==> src/rtl/mario_dead_anim.sv <==
// Dead-Mario animation: freeze, hop up, fall off screen, plus a two-stage
// sprite pipeline (beam position -> ROM address -> registered colour).
//
// state  | meaning
// IDLE   | waiting for a death trigger, sprite hidden
// FREEZE | Mario held in place for FREEZE_FRAMES frame ticks
// RISE   | moving upward, velocity still negative
// FALL   | moving downward until below the visible area
// DONE   | off screen, sprite hidden, waiting for a new trigger
module mario_dead_anim #(
  parameter int          SPR_W         = 21,
  parameter int          FREEZE_FRAMES = 30,
  parameter int          JUMP_V        = 8,
  parameter int          GRAVITY       = 1,
  parameter int          MAX_FALL      = 8,
  parameter int          SCREEN_H      = 480,
  parameter logic [23:0] TRANSP        = 24'h800080
) (
  input  logic        Clk,
  input  logic        Reset,
  input  logic        frame_clk,
  input  logic        dead_trigger,
  input  logic [9:0]  start_x,
  input  logic [9:0]  start_y,
  input  logic [9:0]  DrawX,
  input  logic [9:0]  DrawY,
  input  logic [23:0] rom_color,
  output logic [8:0]  rom_addr,
  output logic        pixel_on,
  output logic [23:0] pixel_color,
  output logic        active,
  output logic        anim_done
);

  localparam int CNT_W = $clog2(FREEZE_FRAMES + 1);
  localparam logic [CNT_W-1:0]  CNT_LAST   = CNT_W'(FREEZE_FRAMES - 1);
  localparam logic signed [5:0]  JUMP_S     = 6'(JUMP_V);
  localparam logic signed [6:0]  GRAV_S     = 7'(GRAVITY);
  localparam logic signed [6:0]  MAX_FALL_S = 7'(MAX_FALL);
  localparam logic signed [10:0] SCREEN_H_S = 11'(SCREEN_H);
  localparam logic signed [10:0] SPR_S      = 11'(SPR_W);

  typedef enum logic [2:0] {IDLE, FREEZE, RISE, FALL, DONE} state_t;

  state_t             state, state_n;
  logic [9:0]         pos_x, pos_x_n;
  logic signed [10:0] pos_y, pos_y_n;
  logic signed [5:0]  vel, vel_n;
  logic [CNT_W-1:0]   freeze_cnt, freeze_cnt_n;
  logic               frame_clk_d;
  logic               frame_tick;
  logic signed [6:0]  vel_inc;
  logic signed [5:0]  vel_sat;
  logic signed [10:0] pos_y_step;
  logic signed [10:0] dx, dy;
  logic               in_win, in_win_d;
  logic [8:0]         addr_c;

  assign frame_tick = frame_clk & ~frame_clk_d;
  assign active     = (state == FREEZE) || (state == RISE) || (state == FALL);
  assign anim_done  = (state == DONE);

  always_comb begin
    state_n      = state;
    pos_x_n      = pos_x;
    pos_y_n      = pos_y;
    vel_n        = vel;
    freeze_cnt_n = freeze_cnt;
    vel_inc      = {vel[5], vel} + GRAV_S;
    vel_sat      = (vel_inc > MAX_FALL_S) ? MAX_FALL_S[5:0] : vel_inc[5:0];
    pos_y_step   = pos_y + {{5{vel[5]}}, vel};
    case (state)
      IDLE, DONE: begin
        // trigger takes priority over a coincident frame tick
        if (dead_trigger) begin
          pos_x_n      = start_x;
          pos_y_n      = {1'b0, start_y};
          freeze_cnt_n = '0;
          state_n      = FREEZE;
        end
      end
      FREEZE: begin
        if (frame_tick) begin
          freeze_cnt_n = freeze_cnt + 1'b1;
          if (freeze_cnt == CNT_LAST) begin
            vel_n   = -JUMP_S;
            state_n = RISE;
          end
        end
      end
      RISE: begin
        if (frame_tick) begin
          pos_y_n = pos_y_step;
          vel_n   = vel_sat;
          if (!vel_sat[5]) state_n = FALL;
        end
      end
      FALL: begin
        if (frame_tick) begin
          pos_y_n = pos_y_step;
          vel_n   = vel_sat;
          if (pos_y_step >= SCREEN_H_S) state_n = DONE;
        end
      end
      default: state_n = IDLE;
    endcase
  end

  // Signed offsets let a sprite partly above the screen top clip cleanly.
  always_comb begin
    dx     = $signed({1'b0, DrawX}) - $signed({1'b0, pos_x});
    dy     = $signed({1'b0, DrawY}) - pos_y;
    in_win = active && (dx >= 0) && (dx < SPR_S) && (dy >= 0) && (dy < SPR_S);
    addr_c = in_win ? (({4'd0, dy[4:0]} * 9'(SPR_W)) + {4'd0, dx[4:0]}) : 9'd0;
  end

  always_ff @(posedge Clk or posedge Reset) begin
    if (Reset) begin
      state       <= IDLE;
      pos_x       <= '0;
      pos_y       <= '0;
      vel         <= '0;
      freeze_cnt  <= '0;
      frame_clk_d <= 1'b0;
      rom_addr    <= '0;
      in_win_d    <= 1'b0;
      pixel_on    <= 1'b0;
      pixel_color <= '0;
    end else begin
      state       <= state_n;
      pos_x       <= pos_x_n;
      pos_y       <= pos_y_n;
      vel         <= vel_n;
      freeze_cnt  <= freeze_cnt_n;
      frame_clk_d <= frame_clk;
      rom_addr    <= addr_c;
      in_win_d    <= in_win;
      // active gate keeps a lagging in_win_d from lighting a pixel in DONE
      pixel_on    <= in_win_d && active && (rom_color != TRANSP);
      pixel_color <= (in_win_d && active && (rom_color != TRANSP)) ? rom_color : 24'd0;
    end
  end

endmodule

==> config.mk <==
export PLATFORM = ihp-sg13g2
export DESIGN_NAME = mario_dead_anim
export DESIGN_NICKNAME = d
export VERILOG_FILES = /design/src/rtl/mario_dead_anim.sv
export SDC_FILE = /design/constraint.sdc
export NUM_CORES = 1
export LEC_CHECK = 0
export ABC_AREA = 1
export BUFFER_PORTS_ARGS = -buffer_cell sg13g2_buf_4
export CAP_MARGIN = 10
export CORE_ASPECT_RATIO = 1.75
export CORE_MARGIN = 20
export CORE_UTILIZATION = 56
export CTS_CLUSTER_SIZE = 5
export DETAILED_ROUTE_END_ITERATION = 16
export MAX_ROUTING_LAYER = Metal4
export PLACE_DENSITY = 0.91
export SYNTH_ARGS = -nofsm -noshare
export SYNTH_HDL_FRONTEND = slang
export SYNTH_SLANG_ARGS = --single-unit
==> constraint.sdc <==
create_clock -name Clk -period 2.9 [get_ports Clk]
set_clock_uncertainty 0.1 [all_clocks]
set_input_delay 0.87 -clock Clk [delete_from_list [all_inputs] [get_ports Clk]]
set_output_delay 0.87 -clock Clk [all_outputs]
set_load 0.02 [all_outputs]
=== Word-level counts from Yosys, hierarchy flattened ===
Cells that the tools add are included.

* Register bits after elaboration: 71
* Input port bits: 68
* Logic and storage cells: 79

* Add/subtract/negate cells: 6
* Multiply operators: 1
* $lt $le $gt $ge: 6
* Equality and inequality tests: 14
* Muxes and demuxes: 21
* Bitwise logic cells: 2
* Reduce and logical (&&, ||, !) cells: 19

{| class="wikitable"
|+ Operators with widths
! kind !! count
|-
| 24-bit two-way mux || 1
|-
| 6-bit two-way mux || 4
|-
| 24-bit != test, second input constant || 1
|-
| 11-bit by 1-bit >= comparator with 1-bit output, second input constant || 2
|-
| 11-bit by 6-bit less-than comparator with 1-bit output, second input constant || 2
|-
| 11-bit two-way mux || 2
|-
| 11-bit case mux with 2 select lines || 1
|-
| 3-bit two-way mux || 7
|-
| 3-bit case mux with 4 select lines || 1
|-
| 6-bit case mux with 2 select lines || 1
|-
| 11-bit adder || 1
|-
| 11-bit by 10-bit >= comparator with 1-bit output, second input constant || 1
|-
| 10-bit by 10-bit subtractor with 11-bit output || 1
|-
| 11-bit subtractor || 1
|-
| 5-bit two-way mux || 2
|-
| 2-bit != test, second input constant || 5
|-
| 5-bit case mux with 2 select lines || 1
|-
| 9-bit by 5-bit adder with 9-bit output || 1
|-
| 5-bit by 5-bit multiplier with 9-bit output, second input constant || 1
|-
| 9-bit two-way mux || 1
|-
| 6-bit by 2-bit adder with 7-bit output, second input constant || 1
|-
| 7-bit by 5-bit greater-than comparator with 1-bit output, second input constant || 1
|-
| 7-bit AND reduction || 1
|-
| 3-bit by 2-bit == test with 1-bit output, second input constant || 2
|-
| 15 further kinds || 27
|}

=== Depth between registers and ports, before layout ===
Gate-level depths: netlist (run 1).

* Depth after elaboration: 8
* Depth in mapped cells: 26

=== Worst setup path before layout (run 1) ===
Ideal clock, no wire load.

* Path type: input to register
* Start point: input port DrawY[1]
* End point: register rom_addr[7]
* Library setup time: 0.119 ns
* Arrival: 2.209 ns
* Required time: 2.681 ns
* Slack: 0.472 ns
* Stages: 17
* Path buffers: 0
* Cells stage by stage: inv_2 > nand2_2 > nor2b_1 > xnor2_1 > xor2_1 > nand2_1 > inv_1 > and2_1 > a21oi_2 > o21ai_1 > nand2_2 > nand2_2 > nand2_2 > nand2_2 > nand2_2 > nand2_2 > nor2_2

* Longest elaborated chain between the ends: 5
* Elaborated cells between the ends (all ways): 8

{| class="wikitable"
|+ Ends and longest elaborated chain
! item !! RTL line !! text
|-
| from (decl) || 26 || <nowiki>input logic [9:0] DrawY,</nowiki>
|-
| 11-bit subtractor (*) || 112 || <nowiki>dy = $signed({1'b0, DrawY}) - pos_y;</nowiki>
|-
| branches (longest 3 deep; another with 5-bit by 5-bit multiplier with 9-bit output) || - ||
|-
| 9-bit two-way mux (*) || 114 || <nowiki>addr_c = in_win ? (({4'd0, dy[4:0]} * 9'(SPR_W)) + {4'd0, dx[4:0]}) : 9'd0;</nowiki>
|-
| via addr_c[7] || 57 || <nowiki>logic [8:0] addr_c;</nowiki>
|-
| to (signal assigned) || 136 || <nowiki>rom_addr <= addr_c;</nowiki>
|-
| to (decl) || 28 || <nowiki>output logic [8:0] rom_addr,</nowiki>
|}

Mark *: on every way through the listed nets, which the timed path passes.
A chain may end at the register's enable or synchronous reset.

=== Worst setup path in the final report (run 1) ===
Same ends and word-level chain as after synthesis.

==> summary.md, run 1 <==
| Metric | Value |
|---|---|
| CTS root buffer | buf_8 |
| Hold-fix buffers, CTS | 0 |
| DRT Wirelength | 18.1 mm |
| CTS tree | done |
| GR Overflow Total | 0 |
| Peak supply drop | between 9 and 10 mV |
| Total chip power | about 5300 uW |
| Critical Path Slowest Stage Cell | xnor2_1 |
| Final Setup Violations | 0 |
| Run status | complete, but fails checks |
| Initial antenna violation count | 0 |
| Synth warn | 1 |
| Fin cells | about 760 |
| Core Area | 0.0141 mm^2 |
| Die Area | between 0.02 and 0.03 mm^2 |
| Worst Setup End Kind | flop |
| Initial DRT Pass Iterations | 5 |
| Critical path class | input port to flop |
| Share of post-route cells with drive strength above 1 | 0.225 |
| Dominant cells by area after synthesis | dfrbpq_1 (43%), nor2_1 (7.6%), nand2_1 (7.4%) |
| Mapped cell area | 0.00816 mm^2 |
| CTS max path bufs | 2 |
| Post-CTS Setup Inserts | 0 |
| Metal4 WL | between 800 and 900 um |
| Clk pin slew, worst setup/hold paths | around 0.030 ns |
| CP delay by family, top | simple AND/OR/NAND/NOR gates |
| Initial cell density of the core | 0.580 |
| Routability cong. | just over 0.7 |
| Min-delay worst type | flop to flop |
| Area Overhead vs Synth | 29.5% |
| Yosys cell types | 28 |
| H-Tree Depth | 4 |
| Syn_area_per_cell | between 10 and 15 um^2 |
| Post-layout min period | 2.52 ns |
| Violated checks | fanout limit |
| Vias/cell | approximately 6 |
| Total negative slack | 0 ns |
| HPWL after detailed placement | between 10 and 15 mm |
| Fin. max-slew vios | 0 |
| IO Pins | 104 |
| Commonest cells after routing, fill and taps aside | buf_4 (103), inv_1 (102), nor2_1 (85) |
| Metal2 WL | around 11 mm |
| Mapped Cells | ~620 |
| Placement Rows | between 40 and 50 |
| # Taps | 0 |
| Footprint of the multi-input gates | just over 0.004 mm^2 |
| Worst path cell trace | buf_4, inv_2, nand2_2, nor2b_1, xnor2_1, inv_4, nor2_2, inv_1, nand2_1, nand3_1, nand3_1, nand2_2, nand2_2, nand2_2, nand2_2, nand2_2, nand2_2, nand2_2, nand2_2, nand2_2, nor2_2 |
| Fillers | ~640 |
| Largest net degree at the start of global routing | 17 |
| CP max stage delay | roughly 0.33 ns |
| Metal3 wire len | roughly 6.5 mm |
| Vias in the first global route | 4,296 |
| Commonest non-fill, non-tap cell in the layout | buf_4 |
| Die Ht | roughly 200 um |
| Largest area contributor in the netlist | dfrbpq_1 |
| Final nets | just over 800 |
| Period utilization | 0.868 |
| Yosys reg bits | 71 |
| DRC Markers | 0 |
| Mapped Nets | just under 700 |
| Fin. Hold Viols | 0 |
| CP startpoint kind | input port |
| Leak Pwr | 0.304 uW |
| Total GRT Usage | 0.136 |
| DR WL/cell | roughly 24 um |
| Buffers on Ports | a little over 100 |
| CTS Buf Count | 17 |
| Initial drt markers | a little over 200 |
| Max Cap Viol | 0 |
| # diodes | 0 |
| Register Area | 0.00348 mm^2 |
| Register area share after synthesis | 0.426 |
| Worst-margin pin slew | between 0.3 and 0.4 ns |
| Max_slew headroom | 0.857 |
| Synth top area share | 0.426 |
| CP most frequent cell | nand2_2 |
| Crit path buffers/inverters | 4 |
| WP data arrival | 2.59 ns |
| Routed Antenna Nets | 0 |
| RSZ-0062 raised after global routing | false |
| Clock sink count | ~70 |
| Pins over their fanout limit | 1 |
| Crit-path max FO | 5 |
| # resized after CTS | 0 |
| Global-route wire length before repair | 28.5 mm |
| Fmax | around 400 MHz |
| Power Density | roughly 510 mW/mm^2 |
| Worst-Skew Late Latency | 0.29 ns |
| Vias post-DR | 4,538 |
| Placed cell count | 735 |
| Critical Path RT | 2.97 ns |
| Chip width | 131 um |
## path summary, 6_finish.rpt
check	start	endpoint	slack, ns	cells after the start
worst max-delay path	DrawY[1]	rom_addr[7]	0.38	21
worst min-delay path	in_win_d	pixel_on	0.19	2
worst max register to register	pos_y[1]	rom_addr[7]	0.80	19
worst min register to register	in_win_d	pixel_on	0.19	2
max in group asynchronous	Reset	pos_y[10]	1.31	5
min in group asynchronous	Reset	pixel_color[11]	0.75	2
## per-layer routing
metal / part of all wire / track usage / up-vias
Metal1: - / - / 2287
Metal2: 0.59 / 0.297 / 2080
Metal3: 0.36 / 0.116 / 171
Metal4: 0.049 / 0.00200 / 0
Metal5: 0 / - / -
## per-stage QoR
| stage | area, um^2 | utilization | hold WS, ns | worst slack (ns) |
|---|---|---|---|---|
| 5_1_grt | 10600 | 0.751 | 0.219 | 0.211 |
| 2_1_floorplan | 8160 | - | 0.158 | 0.472 |
| 6_report | 10600 | 0.751 | 0.192 | 0.382 |
| 3_5_place_dp | 9760 | 0.694 | 0.191 | 0.122 |
| 4_1_cts | 10600 | 0.751 | 0.196 | 0.422 |
| 3_3_place_gp | 9760 | 0.694 | 0.190 | 0.221 |
## synthesized netlist by cell type (all sizes together)
cell and instances:
nor2b 29, nand3 24, o21ai 37, xnor2 28, nor3 11, nand3b 1, inv 100, nor2 93
a221oi 2, dfrbpq 71, a21oi 51, a22oi 5, nand4 8, buf 9, nand2 110, nor4 4
a21o 4, xor2 11, and2 4, and3 1, nand2b 14
## power by group
part	internal, uW	switching, uW	total [uW]
clock	833	355	1190
sequential	1600	112	1720
combinational	922	1510	2430
total	3360	1980	5340
## kinds of logic after synthesis
group,count (synthesis),synth area share
AO/OA/AOI/OAI,99,0.119
XOR/XNOR,39,0.0694
buffers and inverters,109,0.0772
flip-flops,71,0.426
AND/OR/NAND/NOR,299,0.308
## area by class of cell
cell class                 instances  share of cell area
inverter                         100              0.0534
timing repair buffer             127               0.158
sequential                        71               0.329
clock inverter                     9             0.00464
clock buffer                      17              0.0710
multi-input combinational        437               0.383
## state kept, by name, summed over array words and instances, names as in the netlist
register and count:
frame_clk_d 1, freeze_cnt 5, in_win_d 1, pixel_color 24, pixel_on 1, pos_x 10
pos_y 11, rom_addr 9, state 3, vel 6
## worst min-delay path, cell delays in order, from the launching register on
cell and delay, ns:
dfrbpq_1 0.17, nand2_1 0.05, nor2_1 0.05
Power figures use the tool's default switching activity.
==> run 2, diff against run 1 <==
PLACE_DENSITY = 0.84   (was 0.91)
==> summary.md, run 2 (synthesis gave the netlist of run 1 again) <==
| Metric | Value |
|---|---|
| Share of post-route cells with drive strength above 1 | 0.225 |
| Worst Reg-to-Reg Cells | 19 |
| Core Area | approximately 0.014 mm^2 |
| Peak supply drop | ~7.3 mV |
| Final Setup Violations | 0 |
| Violated checks | fanout limit |
| Vias/cell | ~5.7 |
| Worst-margin pin slew | 0.354 ns |
| # Taps | 0 |
| CP startpoint kind | input port |
| Routed Antenna Nets | 0 |
| DRC Markers | 0 |
| # diodes | 0 |
| Critical path class | input port to flop |
| Fmax | around 400 MHz |
| Pins over their fanout limit | 1 |
| Run status | complete, but fails checks |
| Vias post-DR | roughly 4,300 |
| Register Area | around 0.0035 mm^2 |
| DR WL/cell | 22.3 um |
| CTS tree | done |
| Total GRT Usage | 0.129 |
| Crit-path max FO | 7 |
| Fillers | between 600 and 700 |
| Fin. max-slew vios | 0 |
| Period utilization | 0.869 |
| GR Overflow Total | 0 |
| Largest net degree at the start of global routing | 17 |
| Initial drt markers | 228 |
| H-Tree Depth | 4 |
| Largest register FFs | 24 |
| Post-CTS Setup Inserts | 0 |
| Critical Path RT | between 2 and 3 ns |
| Max Cap Viol | 0 |
| Clock sink count | 71 |
| Initial antenna violation count | 0 |
| Die Area | ~0.026 mm^2 |
| Max_slew headroom | 0.859 |
| Post-layout min period | approximately 2.5 ns |
| Hold depth | 2 |
| DRT Wirelength | 16.9 mm |
| Placement Rows | 41 |
| HPWL after detailed placement | between 10 and 15 mm |
| Total negative slack | 0 ns |
| CTS root buffer | buf_8 |
| Leading registers by flop count | pixel_color: 24 flops, pos_y: 11 flops, pos_x: 10 flops |
| RSZ-0062 raised after global routing | false |
| Largest register by flop count | pixel_color |
| Area Overhead vs Synth | 29.4% |
| Setup WS pre-CTS | 0.106 ns |
| Fin. Hold Viols | 0 |
| Crit Reg-Reg Endpoint | state[0] |
| Commonest non-fill, non-tap cell in the layout | buf_4 |
| Setup ws final | about 0.38 ns |
| CTS Buf Count | 17 |
| # resized after CTS | 0 |
| Worst Setup End Kind | flop |
| Worst reg2reg startpoint | pos_y[1] |
| Commonest cells after routing, fill and taps aside | buf_4 (103), inv_1 (102), nor2_1 (85) |
| Min-delay worst type | flop to flop |
| Initial DRT Pass Iterations | 4 |
| Hold EP | pixel_on |
| Initial cell density of the core | 0.580 |
| Reg2reg setup slack | around 0.74 ns |
| Buffers on Ports | approximately 100 |
| Vias in the first global route | 4,264 |
| Global-route wire length before repair | 27.1 mm |
| Chip width | 131 um |
| Routability cong. | 0.703 |
| WP data arrival | 2.57 ns |
| Clk pin slew, worst setup/hold paths | roughly 0.030 ns |
| Leak Pwr | 0.304 uW |
| IO Pins | 104 |
| Worst-Skew Late Latency | between 0.2 and 0.3 ns |
| Total chip power | 5280 uW |
| Hold path start | in_win_d |
| Hold-fix buffers, CTS | 0 |
| Final nets | between 800 and 900 |
| CTS max path bufs | 2 |
| Die Ht | 200 um |
| Footprint of the multi-input gates | 0.00405 mm^2 |
| Power Density | 500 mW/mm^2 |
## run 2: stage by stage
stage	utilization	area [um^2]	hold WS, ns	cells
floorplan	-	8160	0.158	617
global placement	0.694	9750	0.167	734
detailed placement	0.694	9750	0.169	734
CTS	0.750	10600	0.168	760
global route	0.750	10600	0.163	760
finish	0.750	10600	0.166	760
## run 2: area by class of cell
| type | count | area share |
|---|---|---|
| Multi-Input combinational cell | 437 | 0.384 |
| Sequential cell | 71 | 0.330 |
| Timing Repair Buffer | 126 | 0.158 |
| Clock buffer | 17 | 0.0710 |
| Inverter | 100 | 0.0535 |
| Clock inverter | 9 | 0.00464 |
## run 2: routing by layer
layer   track usage  routed length (um)  vias up
Metal1            -                   -     2287
Metal2        0.267               10100     1909
Metal3        0.119                6100      113
Metal4      0.00546                 700        0
Metal5            -                   0        -
## run 2: power by group
group / internal [uW] / total (uW) / switching, uW
registers: 1600 / 1720 / 114
clock network: 833 / 1170 / 337
logic: 923 / 2390 / 1470
## run 2: worst max-delay path by stage
stage,from,end,slack (ns),depth (start not counted)
2_1_floorplan,DrawY[1],rom_addr[7],0.47,17
3_3_place_gp,DrawY[1],rom_addr[1],0.11,18
3_5_place_dp,DrawY[1],rom_addr[0],0.11,18
4_1_cts,DrawY[1],rom_addr[0],0.39,18
5_1_grt,DrawY[1],rom_addr[1],0.13,18
6_report,DrawY[1],rom_addr[1],0.38,18
## run 2: critical path: stages
cell and delay (ns):
buf_4 0.06, inv_2 0.04, nand2_2 0.05, a21oi_2 0.11
o21ai_1 0.09, nand2_2 0.07, nand2_2 0.08, o21ai_1 0.20
a21oi_2 0.12, nand2_1 0.06, o21ai_1 0.06, a21oi_1 0.07
nor2b_1 0.11, nor2b_1 0.11, o21ai_1 0.07, nor3_2 0.23
inv_4 0.09, nor3_1 0.09
